===== src/rtl/down_counter.sv =====
// Loadable down-counter/timer with one-shot and auto-reload modes and a one-cycle done pulse.
// Optional prescaler enabled by defining DCNT_PRESCALE_EN (PRESCALE enabled cycles per decrement).
module down_counter #(
  parameter int CNTR_WIDTH = 4,
  parameter int PRESCALE   = 4
) (
  input  logic                  clk,
  input  logic                  clr,
  input  logic                  load,
  input  logic [CNTR_WIDTH-1:0] load_val,
  input  logic                  auto,
  input  logic                  stop,
  input  logic                  en,
  output logic [CNTR_WIDTH-1:0] cnt,
  output logic                  zero,
  output logic                  busy,
  output logic                  done
);

  typedef enum logic {IDLE = 1'b0, RUN = 1'b1} state_t;

  state_t                  state_q;
  logic [CNTR_WIDTH-1:0]   cnt_q;
  logic [CNTR_WIDTH-1:0]   reload_q;
  logic                    auto_q;
  logic                    busy_q;
  logic                    done_q;
  logic                    tick;

`ifdef DCNT_PRESCALE_EN
  localparam int PW = (PRESCALE > 1) ? $clog2(PRESCALE) : 1;

  logic [PW-1:0] pre_q;
  logic [PW-1:0] pre_d;

  // A tick is the enabled cycle that wraps the prescaler back to zero.
  assign tick = en && (pre_q == PW'(PRESCALE - 1));

  always_comb begin
    pre_d = pre_q;
    if (load || stop || state_q == IDLE) begin
      pre_d = '0;
    end else if (en) begin
      pre_d = tick ? '0 : pre_q + 1'b1;
    end
  end

  always_ff @(posedge clk) begin
    if (clr) begin
      pre_q <= '0;
    end else begin
      pre_q <= pre_d;
    end
  end
`else
  // Every enable is a tick; the comparison folds to constant true.
  assign tick = en && (PRESCALE >= 0);
`endif

  always_ff @(posedge clk) begin
    if (clr) begin
      state_q  <= IDLE;
      cnt_q    <= '0;
      reload_q <= '0;
      auto_q   <= 1'b0;
      busy_q   <= 1'b0;
      done_q   <= 1'b0;
    end else begin
      done_q <= 1'b0;
      if (load) begin
        cnt_q    <= load_val;
        reload_q <= load_val;
        auto_q   <= auto;
        if (load_val != '0) begin
          state_q <= RUN;
          busy_q  <= 1'b1;
        end else begin
          state_q <= IDLE;
          busy_q  <= 1'b0;
        end
      end else if (state_q == RUN) begin
        if (stop) begin
          state_q <= IDLE;
          busy_q  <= 1'b0;
        end else if (tick) begin
          // Terminal tick: reload in auto mode so cnt never reads zero there.
          if (cnt_q == CNTR_WIDTH'(1)) begin
            done_q <= 1'b1;
            if (auto_q) begin
              cnt_q <= reload_q;
            end else begin
              cnt_q   <= '0;
              state_q <= IDLE;
              busy_q  <= 1'b0;
            end
          end else begin
            cnt_q <= cnt_q - 1'b1;
          end
        end
      end
    end
  end

  assign cnt  = cnt_q;
  assign zero = (cnt_q == '0);
  assign busy = busy_q;
  assign done = done_q;

endmodule


===== config.mk =====
export PLATFORM = ihp-sg13g2
export DESIGN_NAME = down_counter
export DESIGN_NICKNAME = d
export VERILOG_FILES = /design/src/rtl/down_counter.sv
export SDC_FILE = /design/constraint.sdc
export NUM_CORES = 1
export LEC_CHECK = 0
export CORE_AREA = 17 17 80 83
export CTS_BUF_LIST = sg13g2_buf_8 sg13g2_buf_16
export DETAILED_ROUTE_END_ITERATION = 10
export DIE_AREA = 0 0 97 100
export DONT_BUFFER_PORTS = 1
export MAX_ROUTING_LAYER = Metal4
export REMOVE_ABC_BUFFERS = 1
export SYNTH_ARGS = -nofsm -noshare
export SYNTH_HDL_FRONTEND = slang
export SYNTH_SLANG_ARGS = --single-unit

===== constraint.sdc =====
create_clock -name clk -period 2.2 [get_ports clk]
set_input_delay 0.33 -clock clk [delete_from_list [all_inputs] [get_ports clk]]
set_output_delay 0.33 -clock clk [all_outputs]
set_load 0.01 [all_outputs]

======== Word-level counts from Yosys, hierarchy flattened ========
Index checks and enable logic that the tools add are counted.
storage, ports and cells
  ROM bits ................................ 0
  output and inout bits ................... 7
  word-level logic and storage cells ...... 41
  memories kept ........................... 0
  bits in writable memories ............... 0
  latch bits .............................. 0
  bits in registers ....................... 12
  input port bits ......................... 10
operators by class
  bitwise operators ....................... 2
  order comparisons ....................... 0
  mux-type cells .......................... 20
  divide/modulo/power cells ............... 0
  add/sub/neg operators ................... 1
  multipliers ............................. 0
  reductions and logical operators ........ 9
  shift operators ......................... 0
  equality and inequality tests ........... 3
operators by type and width
  kind                                              count
  2-to-1 mux 4 bit                                  6
  2-to-1 mux 1 bit                                  14
  nonzero test 3 bit                                2
  OR reduction 5 bit                                1
  == test 4 x 1 -> 1 bit, second input constant     1
  zero test 4 bit                                   1
  AND reduction 4 bit                               1
  nonzero test 2 bit                                2
  nonzero test 4 bit                                1
  subtractor 4 x 1 -> 4 bit, second input constant  1
  inequality test 3 bit, second input constant      1
  AND reduction 3 bit                               1
  inequality test 2 bit, second input constant      1
  NOT 1 bit                                         2

======== Depth between registers and ports, before layout ========
Gate-level depths: netlist (run 1).
  depth after elaboration ................. 6
  gate-level depth with buffers ........... 5
  gate-level depth less buffers ........... 4

======== Worst setup path after synthesis (run 1) ========
No wires, ideal clock.
  path type ............................... input to register
  start point ............................. input stop
  end point ............................... register cnt_q[2], in the netlist cnt[2]
  arrival ................................. 0.781 ns
  cell stages on the path ................. 4
  setup time .............................. 0.134 ns
  slack ................................... 1.285 ns
  data required time ...................... 2.066 ns
  path buffers ............................ 0
  cells stage by stage .................... nand3b_1 nor2_2 a21oi_2 nor4_2
between the ends
  word-level cells in the longest chain between the ends .. 2
ends and longest elaborated chain
  what                             RTL line  source
  start, declared                  12        input logic stop,
  inequality test 2 bit (no line)  n/a
  AND reduction 3 bit (no line)    n/a
  end signal, assigned             71        cnt_q <= load_val;
  end signal, assigned             90        cnt_q <= reload_q;
  end signal, assigned             97        cnt_q <= cnt_q - 1'b1;
  end, declared                    23        logic [CNTR_WIDTH-1:0] cnt_q;
No other way between the ends.
A chain may end at the register's enable or synchronous reset.

======== Final worst setup path (run 1) ========
  start point ............................. register cnt_q[1], in the netlist cnt[1]
  end point ............................... output zero
between the ends
  word-level cells in the longest chain between the ends .. 1
ends and longest elaborated chain
  what             RTL line  source
  zero test 4 bit  105       assign zero = (cnt_q == '0);
  end, declared    15        output logic zero,
No other way between the ends.

==> results of run 1 <==
==> final cells by class <==
type,count,area [um^2],share of cell area [%]
clock buffers,3,70.8,5.13
inverters,2,10.9,0.789
multi-input cells,62,615,44.6
flip-flops and latches,12,588,42.6
tie cells,12,87.1,6.32
repair buffers,1,7.26,0.526
==> worst max-delay path, cell delays in order (launching register included) <==
cell	delay, ns
dfrbpq_1	0.26
or3_1	0.23
nor2_1	0.13
==> flip-flops by register name, indices dropped and copies added (netlist names) <==
| name | count |
|---|---|
| busy | 1 |
| done | 1 |
| auto_q | 1 |
| state_q | 1 |
| reload_q | 4 |
| cnt | 4 |
==> power groups by stage <==
stage / registers, mW / clock network [mW] / logic (mW)
after floorplan: 0.320 / 0 / 0.0255
final: 0.319 / 0.152 / 0.0319
after global routing: 0.320 / 0.167 / 0.0364
after detailed placement: 0.322 / 0 / 0.0317
after CTS: 0.319 / 0.158 / 0.0318
after global placement: 0.321 / 0 / 0.0313
==> logic make-up (layout without fill, tap and decap cells) <==
| logic type | after synthesis | in the layout |
|---|---|---|
| AOI/OAI and AO/OA | 14 | 14 |
| buffers and inverters | 5 | 6 |
| DFF | 12 | 12 |
| other | 1 | 12 |
| and+or+nand+nor | 48 | 48 |
==> routing by layer <==
layer	vias to the layer above	GRT usage (%)	part of all wire, %
Metal1	296	-	-
Metal5	-	-	0
Metal3	6	4.98	43
Metal2	258	9.96	55
Metal4	0	0	1.9
==> placed cells by master, fill, tap and decap left out, types with 2 or more instances in the layout <==
| master | count |
|---|---|
| or2_1 | 3 |
| nor4_2 | 2 |
| inv_1 | 2 |
| dfrbpq_1 | 12 |
| o21ai_1 | 3 |
| nand2_1 | 11 |
| a21o_1 | 3 |
| nor2_1 | 5 |
| tiehi | 12 |
| nand2b_1 | 6 |
| nor2b_1 | 4 |
| buf_8 | 3 |
| a21oi_1 | 5 |
| nor4_1 | 3 |
| and2_1 | 3 |
| nor3_1 | 3 |
| and3_1 | 3 |
==> worst max-delay path by stage <==
stage,from,to,slack (ns),cells after the start
after detailed placement,stop,cnt[2],1.22,4
after CTS,cnt[1],zero,1.09,2
after floorplan,stop,cnt[2],1.28,4
after global routing,cnt[1],zero,1.04,2
final,cnt[1],zero,1.12,2
after global placement,stop,cnt[3],1.22,4
==> results.toml, run 1 <==
[run_status]
status = "completed"

[worst_setup_path]
critPathMaxFanout = 8
worstSetupPathType = "flop to output pin"
r2r_start = "cnt[1]"
required_ns = 1.87
cp-start-kind = "flop"
reg2reg_slack_ns = 1.26
arrival_ns = 0.75
reg2reg_to = "cnt[1]"
critPathCaptureType = "output pin"
worstRegToRegCells = 4

[placed_design]
io_buffer_count = 0
place_ws_ns = 1.22
dpl.cell_count = 89
place_hpwl_um = 1720
postPlaceCellArea_um2 = 1310
place.gp.congestion = 0.584

[power]
switchingPower_uw = 77.8
pwr_density_cell_nw_per_um2 = 365
p_leak_nw = 155
share_comb_of_total_power_pct = 6.3
clkPwrFrac_pct = 30.3
p_int_uw = 425
p_sw_share_pct = 15.5
ir_drop_mv = 1.96
seq_power_share_pct = 63.4
power_uw = 503

[drt]
drcViolationCount = 0
postRouteWirelength_um = 2180
drt_first_iter_violations = 55
vias = 560
wl_per_cell_um = 23.7
wl_metal3_um = 944
metal2Wirelength_um = 1190
dr.pass1.iters = 4
dr_wl_metal4_um = 42
detail-route-antenna-nets = 0
viasPerCell = 6.09

[final_layout]
finish.utilization_pct = 36.5
num-fill-cells = 243
num_antenna_cells = 0
syn_to_final_growth_pct = 10.6
fin_nets = 104
drive_above_1_share_pct = 8.70
stdcell_count = 92
fin_area_um2 = 1380

[timing]
finClkSkew_ns = 0.000955
setup_viol_count_final = 0
maxSlewViolCount = 0
fmax_mhz = 924
finalCriticalPeriod_ns = 1.08
fanout_violations = 0
fin_tns_setup_ns = 0
hold_slack_ns = 0.253
tightest_slew_ns = 0.229
fin_crit_sh_pct = 49.2
hold_viol = 0
rsz0062_at_grt = "no"
timing.final.ws_setup_ns = 1.12
relSlewSlack_pct = 90.9

[synth]
syn_inst = 80
synthXorXnorAreaFrac_pct = 0
synthTopCellsByCount = "dfrbpq_1, nand2_1, nand2b_1, a21oi_1, nor2_1"
synthSimpleGateAreaFrac_pct = 37.3
synth.distinct_cells = 26
synth_comb_area_leader = "simple AND/OR/NAND/NOR gates"
synth_compound_area_share_pct = 12.1
synth_area_leaders = "dfrbpq_1, nand2_1, nand2b_1"
synth.most_common_cell = "dfrbpq_1"
ys_seq_elements = 12
avgSynthCellArea_um2 = 15.6
yosys_warnings = 1
netlist.area_leader.share_pct = 47.2
syn_area_um2 = 1250
muxShareOfSynthArea_pct = 0
synth_seq_area_share_pct = 47.2
yosysTopAreaCell = "dfrbpq_1"
synth_ff_type = "dfrbpq_1"

[die]
row_count = 16
pin_count = 17
taps = 0
start_util_pct = 33.0
die_w_um = 97
die_h_um = 100
core-area_um2 = 3770
die-area_um2 = 9700

[grt]
grt_overflow_total = 0
grt_pass1_wl_um = 3560
antenna_found_initial = 0
grt_pass1_vias = 563
grt.total_usage_pct = 4.98
grt_max_degree = 21

[cts]
clk_pin_slew_ns = 0.03
cts_sinks = 12
cts_setup_buffers = 0
clkLatencyLatePin_ns = 0.13
cts-root-buf = "buf_8"
holdBufCountCts = 0
cts_repair_resize_count = 0
cts_buffers = 3
cts.path.max_buffers = 2
htree_num_levels = 1
cts_tree = "done"

[min_path]
holdPathEnd = "auto_q"
min_path_cells = 1
hp-class = "input pin to flop"
hp-start = "clr"

[flow_run]
cap_violations = 0
Note: power is estimated with default switching activity, not from simulation.
==> run 2, diff against run 1 <==
- clock period: 2.2 -> 0.94 ns (I/O delays scaled with it)
==> results.toml, run 2 (synthesis results as in run 1) <==
[drt]
drt_first_iter_violations = 40
drcViolationCount = 0
wl_per_cell_um = 23.4
vias = 604
postRouteWirelength_um = 2290
viasPerCell = 6.16
dr.pass1.iters = 4
detail-route-antenna-nets = 0

[final_layout]
drive_above_1_share_pct = 8.16
finish.utilization_pct = 37.7
num-fill-cells = 255
multi_input_area_um2 = 615
fin_nets = 110
fin_area_um2 = 1420
stdcell_count = 98
num_antenna_cells = 0
seq_area_um2 = 588
final_cell_mix = "dfrbpq_1, tiehi, nand2_1"
syn_to_final_growth_pct = 14.1

[cts]
cts_setup_buffers = 0
cts_buffers = 3
cts.path.max_buffers = 2
clkLatencyLatePin_ns = 0.13
cts-root-buf = "buf_8"
htree_num_levels = 1
cts_tree = "done"
cts_repair_resize_count = 0
holdBufCountCts = 0
cts_sinks = 12
clk_pin_slew_ns = 0.03

[timing]
fin_tns_setup_ns = 0
fanout_violations = 0
timing.final.ws_setup_ns = 0.0697
finalCriticalPeriod_ns = 0.870
fmax_mhz = 1150
finClkSkew_ns = 0.000691
rsz0062_at_grt = "no"
maxSlewViolCount = 0
hold_viol = 0
tightest_slew_ns = 0.220
setup_viol_count_final = 0
fin_crit_sh_pct = 92.6
relSlewSlack_pct = 91.2

[placed_design]
postPlaceCellArea_um2 = 1350
dpl.cell_count = 95
place_ws_ns = 0.0756
place_hpwl_um = 1810
place.gp.congestion = 0.581
io_buffer_count = 0

[worst_setup_path]
worstRegToRegCells = 4
r2r_start = "cnt[2]"
reg2reg_to = "busy"
critPathMaxFanout = 7
worstSetupPathType = "flop to flop"
cp-start-kind = "flop"
crit_slowest_cell = "dfrbpq_1"
critPathCaptureType = "flop"
required_ns = 0.95
arrival_ns = 0.88
reg2reg_slack_ns = 0.07
cpPeakStageDelay_ns = 0.22
cp_cell_sequence = "or3_1 -> nor3_2 -> o21ai_1 -> a21o_1"

[grt]
antenna_found_initial = 0
grt_pass1_wl_um = 3640
grt_overflow_total = 0
grt_pass1_vias = 606
grt_max_degree = 21
grt.total_usage_pct = 5.10

[die]
die_h_um = 100
taps = 0
die-area_um2 = 9700
core-area_um2 = 3770
pin_count = 17
die_w_um = 97
row_count = 16
start_util_pct = 33.0

[power]
pwr_density_cell_nw_per_um2 = 835
p_leak_nw = 149
ir_drop_mv = 6.50

[run_status]
status = "completed"

[min_path]
hp-class = "input pin to flop"
holdPathEnd = "reload_q[0]"
min_path_cells = 1
hp-start = "clr"

[flow_run]
cap_violations = 0
-- run 2: cell types whose count changed in the layout (fill, tap and decap cells not counted), sizes merged --
| cell | delta |
|---|---|
| buf | +6 |
-- run 2: routing by layer --
layer	global-route usage, %	wire length, um	up-vias
Metal2	10.2	1250	285
Metal3	5.13	994	9
Metal1	-	-	310
Metal4	0	48	0
Metal5	-	0	-
-- run 2: worst max-delay path by stage --
stage | end | slack [ns] | start
2_1_floorplan | busy | 0.11 | cnt[1]
3_3_place_gp | busy | 0.11 | cnt[2]
3_5_place_dp | busy | 0.08 | cnt[2]
4_1_cts | busy | 0.06 | cnt[2]
5_1_grt | cnt[3] | 0.02 | state_q
6_report | busy | 0.07 | cnt[2]
-- run 2: area by class of cell --
class                           count  share of cell area [%]
Tie cell                           12                    6.12
Sequential cell                    12                    41.3
Inverter                            2                   0.765
Clock buffer                        3                    4.97
Multi-Input combinational cell     62                    43.2
Timing Repair Buffer                7                    3.57
-- run 2: critical path: cells and delay by family, from the launching register on --
| family | cells | cell delay [ns] |
|---|---|---|
| and+or+nand+nor | 2 | 0.33 |
| DFF | 1 | 0.22 |
| AOI/OAI and AO/OA | 2 | 0.20 |
-- run 2: through the flow --
stage               hold slack (ns)  power [mW]
floorplan                     0.194       0.808
global route                 0.0592        1.23
global placement              0.198       0.831
finish                       0.0640        1.19
CTS                          0.0615        1.20
detailed placement            0.199       0.834
-- run 2: power by group --
group / internal (mW) / total, mW / switching (mW)
Sequential: 0.724 / 0.744 / 0.0196
Clock: 0.235 / 0.359 / 0.124
Combinational: 0.0392 / 0.0840 / 0.0448
==> run 3, diff against run 2 <==
- CTS_BUF_LIST: sg13g2_buf_8 sg13g2_buf_16 -> unset
==> results.toml, run 3 (synthesis results as in run 1) <==
[timing]
hold_slack_ns = 0.0180
relSlewSlack_pct = 91.6
setup_viol_count_final = 0
tightest_slew_ns = 0.212
rsz0062_at_grt = "no"
fanout_violations = 0
fin_tns_setup_ns = 0
fin_crit_sh_pct = 95.4
maxSlewViolCount = 0
hold_viol = 0
timing.final.ws_setup_ns = 0.0435
fmax_mhz = 1120
finClkSkew_ns = 0.00401
finalCriticalPeriod_ns = 0.897

[placed_design]
place_hpwl_um = 1810
place_ws_ns = 0.0756
io_buffer_count = 0
place.gp.congestion = 0.581

[grt]
antenna_found_initial = 0
grt.total_usage_pct = 4.98
grt_overflow_total = 0
grt_max_degree = 21
grt_pass1_vias = 600
grt_pass1_wl_um = 3630

[final_layout]
syn_to_final_growth_pct = 13.5
fin_nets = 112
num_antenna_cells = 0
drive_above_1_share_pct = 9.00
num-fill-cells = 259
final_cell_mix = "dfrbpq_1, tiehi, nand2_1"

[worst_setup_path]
critPathMaxFanout = 7
worstRegToRegCells = 4
reg2reg_slack_ns = 0.04
required_ns = 1.00
cp-start-kind = "flop"
worstSetupPathType = "flop to flop"
critPathCaptureType = "flop"
arrival_ns = 0.95

[drt]
drt_first_iter_violations = 37
viasPerCell = 5.98
postRouteWirelength_um = 2320
wl_per_cell_um = 23.2
vias = 598
dr_wl_metal4_um = 30
detail-route-antenna-nets = 0
drcViolationCount = 0
dr.pass1.iters = 4
wl_metal3_um = 960
metal2Wirelength_um = 1330

[die]
die_h_um = 100
taps = 0
die-area_um2 = 9700
die_w_um = 97
row_count = 16
core-area_um2 = 3770
pin_count = 17
start_util_pct = 33.0

[power]
power_uw = 993
p_leak_nw = 149
ir_drop_mv = 3.61
pwr_density_cell_nw_per_um2 = 702

[cts]
cts-root-buf = "buf_2"
clkLatencyLatePin_ns = 0.17
htree_num_levels = 1
clk_pin_slew_ns = 0.07
cts_sinks = 12
cts.path.max_buffers = 2
cts_buffers = 3
cts_tree = "done"

[min_path]
hp-class = "input pin to flop"
min_path_cells = 1

[flow_run]
cap_violations = 0

[run_status]
status = "completed"
==> run 3: metrics by stage <==
step	area, um^2	std cells	utilization (%)
floorplan	1300	88	-
global placement	1350	95	35.8
detailed placement	1350	95	35.8
CTS	1380	98	36.5
global route	1420	100	37.5
finish	1420	100	37.5
==> run 3: worst max-delay path: stages, from the launching register on <==
cell and delay (ns):
dfrbpq_1 0.24, or3_1 0.22, nor3_2 0.13, o21ai_1 0.08, a21o_1 0.12
==> run 3: power breakdown <==
group	internal, mW	total, mW	switching (mW)
clock network	0.0640	0.165	0.101
registers	0.717	0.737	0.0196
logic	0.0442	0.0913	0.0471
total	0.825	0.993	0.167
==> run 3: path summary, 6_finish.rpt <==
| path | startpoint | to |
|---|---|---|
| max | cnt[2] | busy |
| min | clr | reload_q[1] |
| max reg2reg | cnt[2] | busy |
| min reg2reg | reload_q[3] | reload_q[3] |
==> run 3: routing by layer <==
layer / share of wire (%) / GRT usage [%] / up-vias
Metal3: 41 / 4.86 / 8
Metal4: 1.3 / 0 / 0
Metal2: 57 / 10.1 / 278
Metal5: 0 / - / -
Metal1: - / - / 312
==> run 3: area by class of cell <==
class / count / area, um^2 / share of cell area [%]
multi-input cells: 62 / 619 / 43.7
flip-flops and latches: 12 / 588 / 41.5
tie cells: 12 / 87.1 / 6.15
repair buffers: 9 / 83.5 / 5.90
clock buffers: 3 / 27.2 / 1.92
inverters: 2 / 10.9 / 0.769
==> run 3: what timing repair did <==
| action | 4_1_cts | 5_1_grt |
|---|---|---|
| gates resized for setup | 0 | 1 |
| endpoints found under the hold margin | 0 | 2 |
| setup endpoints to repair | 0 | 1 |
| hold buffers | 0 | 2 |
| setup buffers | 0 | 0 |
